File: config.mk
export PLATFORM = ihp-sg13g2
export DESIGN_NAME = sync_fifo
export DESIGN_NICKNAME = d
export VERILOG_FILES = /design/src/rtl/fifo_pkg.sv /design/src/rtl/sync_fifo_ram.sv /design/src/rtl/sync_fifo.sv
export SDC_FILE = /design/constraint.sdc
export NUM_CORES = 1
export LEC_CHECK = 0
export BUFFER_PORTS_ARGS = -buffer_cell sg13g2_buf_4
export CORE_ASPECT_RATIO = 1.75
export CORE_UTILIZATION = 50
export DETAILED_ROUTE_END_ITERATION = 7
export GPL_TIMING_DRIVEN = 0
export PLACE_DENSITY = 0.82
export SYNTH_ARGS = -nofsm -noshare
export SYNTH_HDL_FRONTEND = slang
export SYNTH_SLANG_ARGS = --single-unit
File: constraint.sdc
create_clock -name CLKIN -period 1.7 [get_ports CLKIN]
set_input_delay 0 -clock CLKIN [delete_from_list [all_inputs] [get_ports CLKIN]]
set_output_delay 0 -clock CLKIN [all_outputs]
set_load 0.1 [all_outputs]
File: src/rtl/fifo_pkg.sv
// Shared FIFO definitions: count width helper, default almost-levels and the
// bundled status-flag type used by the single-clock FIFO and future variants.
package fifo_pkg;

   // Count and pointer width: one wrap bit above the memory address bits.
   function automatic int unsigned count_width(input int unsigned addr_width);
      return addr_width + 1;
   endfunction

   localparam int unsigned DefaultAddressWidth      = 4;
   localparam int unsigned DefaultAlmostFullLevel   = (1 << DefaultAddressWidth) - 2;
   localparam int unsigned DefaultAlmostEmptyLevel  = 2;

   typedef struct packed {
      logic full;
      logic almost_full;
      logic empty;
      logic almost_empty;
      logic overflow;
      logic underflow;
   } fifo_status_t;

   localparam fifo_status_t StatusReset = '{
      full:         1'b0,
      almost_full:  1'b0,
      empty:        1'b1,
      almost_empty: 1'b1,
      overflow:     1'b0,
      underflow:    1'b0
   };

endpackage

File: src/rtl/sync_fifo_ram.sv
// Simple dual-port register array: one synchronous write port, one
// asynchronous read port. Contents are never reset.
module sync_fifo_ram #(
   parameter int unsigned DATA_WIDTH    = 8,
   parameter int unsigned ADDRESS_WIDTH = 4
) (
   input  logic                     clk_i,
   input  logic                     we_i,
   input  logic [ADDRESS_WIDTH-1:0] waddr_i,
   input  logic [DATA_WIDTH-1:0]    wdata_i,
   input  logic [ADDRESS_WIDTH-1:0] raddr_i,
   output logic [DATA_WIDTH-1:0]    rdata_o
);

   logic [DATA_WIDTH-1:0] mem_q [1 << ADDRESS_WIDTH];

   // Store the write word on the rising edge.
   always_ff @(posedge clk_i) begin
      if (we_i) begin
         mem_q[waddr_i] <= wdata_i;
      end
   end

   assign rdata_o = mem_q[raddr_i];

endmodule

File: src/rtl/sync_fifo.sv
// Single-clock FIFO controller with fill count, almost-full/almost-empty
// flags, sticky overflow/underflow flags and synchronous clear.
// Define SYNC_FIFO_FWFT_EN for a first-word-fall-through read port; otherwise
// Data_out is registered with one cycle of read latency.
module sync_fifo
   import fifo_pkg::*;
#(
   parameter int unsigned DATA_WIDTH         = 8,
   parameter int unsigned ADDRESS_WIDTH      = DefaultAddressWidth,
   parameter int unsigned ALMOST_FULL_LEVEL  = (1 << ADDRESS_WIDTH) - 2,
   parameter int unsigned ALMOST_EMPTY_LEVEL = DefaultAlmostEmptyLevel
) (
   input  logic                                   CLKIN,
   input  logic                                   Reset_in,
   input  logic                                   Clear_in,
   input  logic [DATA_WIDTH-1:0]                  Data_in,
   input  logic                                   WriteEn_in,
   output logic                                   Full_out,
   output logic                                   AlmostFull_out,
   output logic [DATA_WIDTH-1:0]                  Data_out,
   input  logic                                   ReadEn_in,
   output logic                                   Empty_out,
   output logic                                   AlmostEmpty_out,
   output logic [count_width(ADDRESS_WIDTH)-1:0]  Count_out,
   output logic                                   Overflow_out,
   output logic                                   Underflow_out
);

   localparam int unsigned FIFO_DEPTH = 1 << ADDRESS_WIDTH;
   localparam int unsigned CW         = count_width(ADDRESS_WIDTH);

   localparam logic [CW-1:0] DepthCount = CW'(FIFO_DEPTH);
   localparam logic [CW-1:0] AfLevel    = CW'(ALMOST_FULL_LEVEL);
   localparam logic [CW-1:0] AeLevel    = CW'(ALMOST_EMPTY_LEVEL);

   logic [CW-1:0]         wr_ptr_q, wr_ptr_d;
   logic [CW-1:0]         rd_ptr_q, rd_ptr_d;
   logic [CW-1:0]         count_q, count_d;
   fifo_status_t          status_q, status_d;
   logic                  wr_acc, rd_acc;
   logic [DATA_WIDTH-1:0] rd_data;

   // Accept decisions use the pre-edge flags; flags/count follow the post-edge count.
   always_comb begin
      wr_acc   = WriteEn_in & ~status_q.full;
      rd_acc   = ReadEn_in & ~status_q.empty;
      wr_ptr_d = wr_ptr_q + CW'(wr_acc);
      rd_ptr_d = rd_ptr_q + CW'(rd_acc);
      count_d  = wr_ptr_d - rd_ptr_d;

      status_d.full         = (count_d == DepthCount);
      status_d.almost_full  = (count_d >= AfLevel);
      status_d.empty        = (count_d == '0);
      status_d.almost_empty = (count_d <= AeLevel);
      status_d.overflow     = status_q.overflow | (WriteEn_in & status_q.full);
      status_d.underflow    = status_q.underflow | (ReadEn_in & status_q.empty);

      if (Clear_in) begin
         wr_ptr_d = '0;
         rd_ptr_d = '0;
         count_d  = '0;
         status_d = StatusReset;
      end
   end

   // Pointer, count and flag registers.
   always_ff @(posedge CLKIN or posedge Reset_in) begin
      if (Reset_in) begin
         wr_ptr_q <= '0;
         rd_ptr_q <= '0;
         count_q  <= '0;
         status_q <= StatusReset;
      end else begin
         wr_ptr_q <= wr_ptr_d;
         rd_ptr_q <= rd_ptr_d;
         count_q  <= count_d;
         status_q <= status_d;
      end
   end

   sync_fifo_ram #(
      .DATA_WIDTH    (DATA_WIDTH),
      .ADDRESS_WIDTH (ADDRESS_WIDTH)
   ) u_ram (
      .clk_i   (CLKIN),
      .we_i    (wr_acc & ~Clear_in),
      .waddr_i (wr_ptr_q[ADDRESS_WIDTH-1:0]),
      .wdata_i (Data_in),
      .raddr_i (rd_ptr_q[ADDRESS_WIDTH-1:0]),
      .rdata_o (rd_data)
   );

`ifdef SYNC_FIFO_FWFT_EN
   // Head word falls through; forced to zero while empty so reset reads clean.
   assign Data_out = status_q.empty ? '0 : rd_data;
`else
   logic [DATA_WIDTH-1:0] dout_q;

   // Registered read port: capture the head word on each accepted read.
   always_ff @(posedge CLKIN or posedge Reset_in) begin
      if (Reset_in) begin
         dout_q <= '0;
      end else if (Clear_in) begin
         dout_q <= '0;
      end else if (rd_acc) begin
         dout_q <= rd_data;
      end
   end

   assign Data_out = dout_q;
`endif

   assign Full_out        = status_q.full;
   assign AlmostFull_out  = status_q.almost_full;
   assign Empty_out       = status_q.empty;
   assign AlmostEmpty_out = status_q.almost_empty;
   assign Overflow_out    = status_q.overflow;
   assign Underflow_out   = status_q.underflow;
   assign Count_out       = count_q;

endmodule

==> run metrics, run 1 <==
TritonRoute pass-1 iters=4; Non-Filler Instances=754; Die X=158 um; Initial Util=51.1%; drt initial violations=382; dominant synthesized flop cell=dfrbpq_1; CTS Buf Count=49; I/O Pins=32; critical setup path kind=reg -> reg; Critical Path AT=1.85 ns; Synth-to-Final Area Change=24.9%; post-DP HPWL=17,900 um; crit-path max FO=8; Peak Freq=621 MHz; TritonCTS clock tree=done; IO buf count=23; Cell Area, Synth=13,200 sq um; drt total wl=24,900 um; Overflow after GRT=0; Clk network pwr share=34.4%; first-pass GRT wire length=37,100 um; final max-slew violation count=0; worst slew pin tran=0.437 ns; max-fanout violation count=1; average wire per standard cell=33.0 um; Worst R2R Setup Slack=0.09 ns; sequential power share=50.3%; Die H=250 um; static leakage=721 nW; pwr/cell area=705 nW/um^2; Avg Cell Area, Syn=26.4 sq um; min cycle time layout=1.61 ns; Core ar.=25,900 sq um; final-layout fill cell count=1,139; final net count=766; sequential area share after synthesis=58.1%; gr usage total=8.66%; part of the power in combinational logic=15.3%; most frequent cells in the layout=dfrbpq_1, mux2_1, tiehi; Netlist cell types=33; Yosys reg bits=157; diode count=0; VDD IR max=14,100 uV; vias in the first global route=4,826; status=complete, but fails checks; ANT nets after route=0; Vias/cell=6.33; root buffer cell=buf_8; worst hold path type=in -> async; Sink Count=157; failing checks=fanout limit; largest net degree at the start of global routing=17; sw power=2.35 mW; final worst setup slack=0.0888 ns; Critical Path Source Type=register; Max clock buf depth=3; Std-Cell Rows=56; Syn Inst Count=502; minimum hold slack=0.165 ns; layout cell share with drive strength beyond 1=14.2%; RR Endpoint=Empty_out; Hold Vio Cnt, Final=0; DRC=0; Register Area=7690 sq um; synth warn=1; vias=4,770; pre-CTS setup slack=-0.0524 ns; P_int=9.31 mW; die area=39,600 sq um; Slew Limit Headroom=82.6%; Reg-to-Reg Start=wr_ptr_q[1]; Max Cap Viol=0; post-layout util=63.8%; Multi-input gate area=5020 sq um; initial antenna violation count=0; clock slew at reported path FFs=0.02 ns; Placer Congestion=0.441; setup violators final=0; switching share of power=20.2%; placed insts=681; Clk Latency, worst-skew pair=0.36 ns; Tapcells=0; total design power=11.7 mW; CP endpoint kind=register; Clock Skews=0.00469 ns; commonest non-fill, non-tap cell in the layout=dfrbpq_1; fin crit share=94.8%; H-tree levels=5; CP Data Required Time=1.94 ns; Reg2Reg Depth=12
cells in the mapped netlist (2+ instances only):
cell type	instances	area [sq um]
nor3_1	2	18.1
buf_2	5	45.4
mux2_1	128	2320
buf_8	3	70.8
nand2b_1	7	63.5
xor2_1	7	102
inv_1	6	32.7
nor2b_1	9	81.6
nand4_1	2	21.8
nand3_1	6	54.4
nand3b_1	2	25.4
dfrbpq_1	157	7690
mux4_1	40	1520
and2_1	4	36.3
o21ai_1	2	18.1
nand2_1	20	145
or2_1	4	36.3
a21oi_1	13	118
buf_1	38	276
buf_16	2	90.7
xnor2_1	11	160
nor2_1	23	167
per-stage QoR:
step	setup TNS (ns)	area [sq um]
floorplan	0	14200
global placement	0	14500
detailed placement	-0.127	14700
CTS	0	16500
global route	-0.00549	16500
finish	0	16500
worst max path at each step:
stage | start | to | slack, ns
global placement | wr_ptr_q[0] | Empty_out | 0.17
finish | wr_ptr_q[1] | Empty_out | 0.09
CTS | wr_ptr_q[0] | Empty_out | 0.005
detailed placement | Empty_out | Empty_out | -0.05
floorplan | Full_out | AlmostEmpty_out | 0.03
global route | rd_ptr_q[0] | AlmostEmpty_out | -0.005
what timing repair did:
action                                  4_1_cts  5_1_grt
pin swaps                                     4        5
endpoints found under the hold margin        58        0
endpoints found under the setup margin        6       13
gates resized for setup                       3       14
setup buffers                                 4        6
hold buffers                                 11        0
final cells by class:
type,count,area share [%]
tie cells,128,5.62
repair buffers,73,5.12
clock buffers,49,9.09
clock inverters,3,0.0987
inverters,6,0.197
plain buffers,49,3.01
flip-flops and latches,157,46.5
multi-input cells,289,30.3
sequential cells by signal (all words and copies together), names as in the netlist:
name and count:
AlmostFull_out 1, Underflow_out 1, rd_ptr_q 5, u_ram.mem_q 128
wr_ptr_q 5, Count_out 5, AlmostEmpty_out 1, Overflow_out 1
Empty_out 1, Data_out 8, Full_out 1
per-layer routing:
metal | wire length (um) | up-vias | GRT usage (%)
Metal1 | - | 2335 | -
Metal2 | 13900 | 2265 | 24.3
Metal3 | 8800 | 170 | 11.0
Metal4 | 2210 | 0 | 0.703
Metal5 | 0 | - | 0
power groups by stage:
stage | clock [mW] | combinational (mW) | sequential [mW]
finish | 4.01 | 1.79 | 5.87
global route | 4.19 | 1.90 | 5.90
CTS | 4.03 | 1.76 | 5.86
detailed placement | 0 | 1.71 | 5.90
global placement | 0 | 1.65 | 5.87
floorplan | 0 | 1.00 | 6.15
worst max-delay path, cell delays in order, from the launching register on:
cell	delay [ns]
dfrbpq_1	0.21
buf_16	0.09
buf_4	0.10
nand2_2	0.08
nor2_2	0.10
xnor2_1	0.11
buf_2	0.12
buf_1	0.09
xnor2_1	0.10
xnor2_1	0.16
nor2_1	0.14
a21oi_1	0.09
or2_1	0.12
cells by family (layout without fill, tap and decap cells):
family | Yosys count | count (layout) | share of synthesized area, %
multiplexers | 169 | 169 | 29.2
flip-flops | 157 | 157 | 58.1
AND/OR/NAND/NOR | 86 | 86 | 5.58
buffers and inverters | 55 | 180 | 4.00
XOR/XNOR | 18 | 18 | 1.97
AO/OA/AOI/OAI | 16 | 16 | 1.14
other | 1 | 128 | 0.0548
No activity file was read; power rests on OpenSTA's default activity.
==> run 2, diff against run 1 <==
- PLACE_DENSITY: 0.82 -> 0.81
- RECOVER_POWER: unset -> 100
- SYNTH_HIERARCHICAL: unset -> 1
==> run 2 against run 1 <==
Compared with the run above: the run still ends with fanout limit unresolved; design area fell by 1.0%; flip-flop and latch count did not move; synthesized area rose by 0.86%; clock power barely moved; core utilization fell by 0.90 points; synthesized cell count rose by 3.6%.
==> run metrics, run 2 <==
post-DP HPWL=17,300 um; Overflow after GRT=0; Tapcells=0; first-pass GRT wire length=37,000 um; Critical Path AT=1.85 ns; Reg-to-Reg Start=rd_ptr_q[2]; Reg2Reg Depth=8; final max-slew violation count=0; static leakage=731 nW; max-fanout violation count=1; Peak Freq=621 MHz; Avg Cell Area, Syn=25.7 sq um; synth warn=4; most frequent cells in the layout=dfrbpq_1, tiehi, mux2_1; vias=4,704; min cycle time layout=1.61 ns; Syn Inst Count=520; sequential area share after synthesis=57.6%; minimum hold slack=0.186 ns; Max Cap Viol=0; Synth area leader=dfrbpq_1; commonest non-fill, non-tap cell in the layout=dfrbpq_1; Die X=159 um; status=complete, but fails checks; gr usage total=8.31%; final-layout fill cell count=1,184; delay-heaviest family, CP=buffers and inverters; die area=39,800 sq um; top-count cell post-synth=dfrbpq_1; DRC=0; Final Instance Area=16,400 sq um; Post-DP Area=14,800 sq um; Worst Hold Endpoint=Count_out[1]; Metal2 WL=14,600 um; fin crit share=94.7%; routed wl Metal4=978 um; pwr/cell area=709 nW/um^2; Biggest register=u_ram/mem_q; drt initial violations=219; Max clock buf depth=3; ANT nets after route=0; Hold Vio Cnt, Final=0; Netlist cell types=33; Clock Skews=0.00642 ns; Clk Latency, worst-skew pair=0.37 ns; IO buf count=23; WP depth=8; Critical Path Source Type=register; WP buf/inv=3; Metal3 routed WL=8380 um; largest net degree at the start of global routing=17; Worst R2R Setup Slack=0.09 ns; TritonCTS clock tree=done; Slew Limit Headroom=78.8%; CP Data Required Time=1.94 ns; critical setup path kind=reg -> reg; Std-Cell Rows=56; most frequent cells after synthesis=dfrbpq_1, mux2_1, mux4_1, nand2_1, nor2_1; CP max-delay cell=mux4_1; Setup TNS Final=0 ns; worst hold path type=in -> reg; total design power=11.6 mW; Die H=251 um; CP endpoint kind=register; vias in the first global route=5,057; Yosys reg bits=157; CTS Buf Count=49; RR Endpoint=Data_out[3]; Cell Area, Synth=13,400 sq um; layout cell share with drive strength beyond 1=13.5%; H-tree levels=5; Vias/cell=6.21; max reg flops=128; Sink Count=157; WHS Path Cells=3; Synth-to-Final Area Change=22.5%; drt total wl=23,900 um; TritonRoute pass-1 iters=4; setup violators final=0; final net count=770; cells taking the most area after synthesis=dfrbpq_1, mux2_1, mux4_1, buf_8, nand2_1; I/O Pins=32; area share of the largest cell type after synthesis=57.6%; failing checks=fanout limit; Core ar.=26,000 sq um; VDD IR max=16,500 uV; worst slew pin tran=0.531 ns; Initial Util=51.4%; CP max stage delay=0.30 ns; initial antenna violation count=0; diode count=0; Placer Congestion=0.488; clock slew at reported path FFs=0.03 ns; Hold Crit Start=Clear_in; average wire per standard cell=31.5 um; crit-path max FO=8; root buffer cell=buf_8; crit-path cells=buf_2 > buf_8 > buf_2 > mux4_1 > a22oi_1 > nand2_1 > nand2_1 > a21oi_1; dominant synthesized flop cell=dfrbpq_1
==> run 2: changes by cell type after synthesis, moves of 8 or more <==
cell	change
nand2_1	+8
buf_8	+10
mux4_1	-8
mux2_1	-8
mux2_2	+8
a22oi_1	+16
buf_1	-16
==> run 2: through the flow <==
step           util, %  setup WS [ns]  std cells
6_report          62.9         0.0907        758
5_1_grt           62.9        -0.0317        758
3_3_place_gp      56.2          0.264        670
4_1_cts           63.4        0.00314        755
2_1_floorplan        -          0.143        647
3_5_place_dp      56.8         -0.137        692
==> run 2: layout make-up <==
class | count | area, sq um | area share, %
Clock inverter | 3 | 16.3 | 0.0998
Clock buffer | 49 | 1500 | 9.19
Buffer | 50 | 637 | 3.89
Inverter | 6 | 32.7 | 0.200
Timing Repair Buffer | 59 | 577 | 3.52
Sequential cell | 157 | 7690 | 47.0
Tie cell | 128 | 929 | 5.68
Multi-Input combinational cell | 306 | 4980 | 30.4
==> run 2: worst register-to-register path, stage by stage, from the launching register on <==
cell,delay [ns]
dfrbpq_1,0.23
buf_2,0.17
buf_8,0.11
buf_2,0.23
mux4_1,0.30
a22oi_1,0.16
nand2_1,0.17
nand2_1,0.07
a21oi_1,0.06
==> run 2: timing repair <==
action / CTS / global route
setup buffers: 0 / 3
resized for setup: 2 / 5
endpoints found under the hold margin: 57 / 0
endpoints found under the setup margin: 7 / 134
hold buffers: 11 / 0
pin swaps: 1 / 3
==> run 2: how the worst max path moves through the flow <==
stage	endpoint	start	slack, ns
6_report	Data_out[3]	rd_ptr_q[2]	0.09
5_1_grt	AlmostEmpty_out	Empty_out	-0.03
4_1_cts	AlmostEmpty_out	Empty_out	0.003
3_5_place_dp	Data_out[3]	rd_ptr_q[2]	-0.14
3_3_place_gp	Empty_out	Empty_out	0.26
2_1_floorplan	AlmostEmpty_out	Full_out	0.14
==> run 2: report_power, final <==
group	switching, mW	internal [mW]
combinational	0.958	0.747
sequential	0.179	5.69
clock	1.24	2.79
==> run 2: cell families after synthesis <==
| kind of cell | synth area share [%] |
|---|---|
| muxes | 26.8 |
| DFF | 57.6 |
| and+or+nand+nor | 6.14 |
| buffers and inverters | 5.08 |
| AOI/OAI and AO/OA | 2.43 |
| xor gates and xnor gates | 1.96 |
| other | 0.0543 |
==> run 2: layer usage <==
layer   GRT usage, %  vias up  part of all wire [%]
Metal1             -     2367                     -
Metal2          25.0     2223                    61
Metal3          10.2      114                    35
Metal4        0.0576        0                   4.1
Metal5             0        -                     0
==> run 3, diff against run 2 <==
- ABC_AREA: unset -> 1
==> run 3 against run 2 <==
Compared with the run above: the flow still finishes with violations (fanout limit); largest power group unchanged; largest cell class unchanged; total power is 0.61% lower; sequential power is 2% lower; first-iteration DRC count grew to 3.2 times the previous value; core utilization is 0.41 points higher; final cell count is 62% higher; critical endpoint is now u_ram/mem_q[14][5].
==> run metrics, run 3 <==
status=complete, but fails checks; failing checks=fanout limit; Avg Cell Area, Syn=15.2 sq um; Tapcells=0; layout cell share with drive strength beyond 1=10.7%; final-layout fill cell count=1,414; initial antenna violation count=0; Vias/cell=6.05; Peak Freq=621 MHz; ANT nets after route=0; Hold Crit Start=Data_in[6]; Die X=163 um; Std-Cell Rows=58; pre-CTS setup slack=-0.0237 ns; Reg-to-Reg Start=Full_out; Synth area leader=dfrbpq_1; largest net degree at the start of global routing=17; Netlist cell types=29; Biggest register=u_ram/mem_q; Clock Skews=0.00460 ns; worst hold path type=in -> reg; fin crit share=94.7%; largest family of logic cells by synthesized area=simple AND/OR/NAND/NOR gates; WHS Path Cells=4; root buffer cell=buf_8; Core ar.=27,900 sq um; total design power=11.5 mW; DRC=0; max reg flops=128; crit-path max FO=8; Hold Vio Cnt, Final=0; final net count=1,242; synth warn=4; area share of the largest cell type after synthesis=53.9%; Reg2Reg Depth=9; gr usage total=11.1%; IO buf count=30; Synth-to-Final Area Change=23.8%; drt initial violations=695; max-fanout violation count=1; Metal2 usage=31.2%; post-DP HPWL=25,700 um; Initial Util=51.2%; static leakage=745 nW; CTS Buf Count=49; diode count=0; post-synthesis simple-gate area fraction=26.7%; vias in the first global route=6,942; most frequent cells in the layout=nand2_1, dfrbpq_1, o21ai_1; Overflow after GRT=0; CP endpoint kind=register; Setup TNS Final=0 ns; CP Data Required Time=1.93 ns; Worst Hold Endpoint=u_ram/mem_q[5][6]; dominant synthesized flop cell=dfrbpq_1; Post-DP Area=16,000 sq um; Critical Path Source Type=register; critical setup path kind=reg -> reg; final worst setup slack=0.0895 ns; Die H=258 um; commonest non-fill, non-tap cell in the layout=nand2_1; I/O Pins=32; Critical Path AT=1.84 ns; GRT Metal4 Usage=2.88%; Max clock buf depth=3; top-count cell post-synth=nand2_1; GRT Metal3 Usage=12.6%; busiest layer in global routing=Metal2; Final Instance Area=17,700 sq um; TritonCTS clock tree=done; average wire per standard cell=27.5 um; first-pass GRT wire length=50,400 um; post-layout util=63.3%; H-tree levels=5; sequential area share after synthesis=53.9%; Syn Inst Count=940; die area=42,000 sq um; setup violators final=0; clock slew at reported path FFs=0.03 ns; final max-slew violation count=0; Max Cap Viol=0; drt total wl=33,900 um; TritonRoute pass-1 iters=4; Slew Limit Headroom=81.8%; pwr/cell area=653 nW/um^2; Cell Area, Synth=14,300 sq um; Sink Count=157; VDD IR max=15,400 uV; vias=7,442; Worst R2R Setup Slack=0.09 ns; xor/xnor share of the synthesized area=1.22%; Clk Latency, worst-skew pair=0.37 ns; Yosys reg bits=157; mux cell area share after synthesis=0%; min cycle time layout=1.61 ns; worst slew pin tran=0.456 ns; RR Endpoint=u_ram/mem_q[14][5]; most frequent cells after synthesis=nand2_1, dfrbpq_1, o21ai_1, nand3_1, inv_1; cells taking the most area after synthesis=dfrbpq_1, nand2_1, o21ai_1, nand3_1, nand2b_1; Compound-Gate Fraction of Synth Area=10.3%; Placer Congestion=0.499
## run 3: cell type report
class                      instances  area (sq um)  area share, %
buffer                            53           552           3.12
clock buffer                      49          1500           8.52
clock inverter                     3          16.3         0.0924
inverter                          90           506           2.87
multi-input combinational        639          5430           30.7
sequential                       157          7690           43.6
tie                              128           929           5.26
timing repair buffer             111          1040           5.87
## run 3: report_power, final
part / internal (mW) / total [mW] / switching [mW]
Sequential: 5.61 / 5.76 / 0.154
Combinational: 0.535 / 1.73 / 1.20
Clock: 2.79 / 4.04 / 1.24
## run 3: how the worst max path moves through the flow
stage | start | end | slack [ns] | cells after the start
after floorplan | Full_out | Full_out | 0.21 | 11
final | Full_out | u_ram/mem_q[14][5] | 0.09 | 9
after detailed placement | rd_ptr_q[2] | Data_out[1] | -0.02 | 12
after global routing | Full_out | u_ram/mem_q[5][5] | -0.04 | 10
after CTS | rd_ptr_q[2] | Data_out[6] | 0.007 | 12
after global placement | Empty_out | Empty_out | 0.16 | 10
## run 3: per-layer routing
layer   up-vias  wire (um)
Metal1     3582          -
Metal3      484      11300
Metal5        -         27
Metal4        8       5140
Metal2     3368      17400
## run 3: critical path, stage by stage, from the launching register on
cell	delay, ns
dfrbpq_1	0.19
inv_2	0.05
nand2_1	0.08
nor2_1	0.18
inv_4	0.06
nor3_2	0.27
nand2_2	0.24
buf_4	0.14
buf_1	0.14
o21ai_1	0.13
## run 3: kinds of logic after synthesis
kind of cell / after synthesis
AND/OR/NAND/NOR: 467
AO/OA/AOI/OAI: 160
flip-flops: 157
buffers and inverters: 143
XOR/XNOR: 12
other: 1
## run 3: what timing repair did
action / CTS / global route
gates resized for setup: 4 / 4
hold endpoints to repair: 67 / 0
setup buffers: 0 / 17
hold buffers: 12 / 0
endpoints found under the setup margin: 7 / 34
pin swaps: 0 / 10
## run 3: metrics by stage
stage	hold WS [ns]	std cells
floorplan	0.0927	1067
global placement	0.172	1097
detailed placement	0.179	1149
CTS	0.169	1213
global route	0.177	1230
finish	0.185	1230
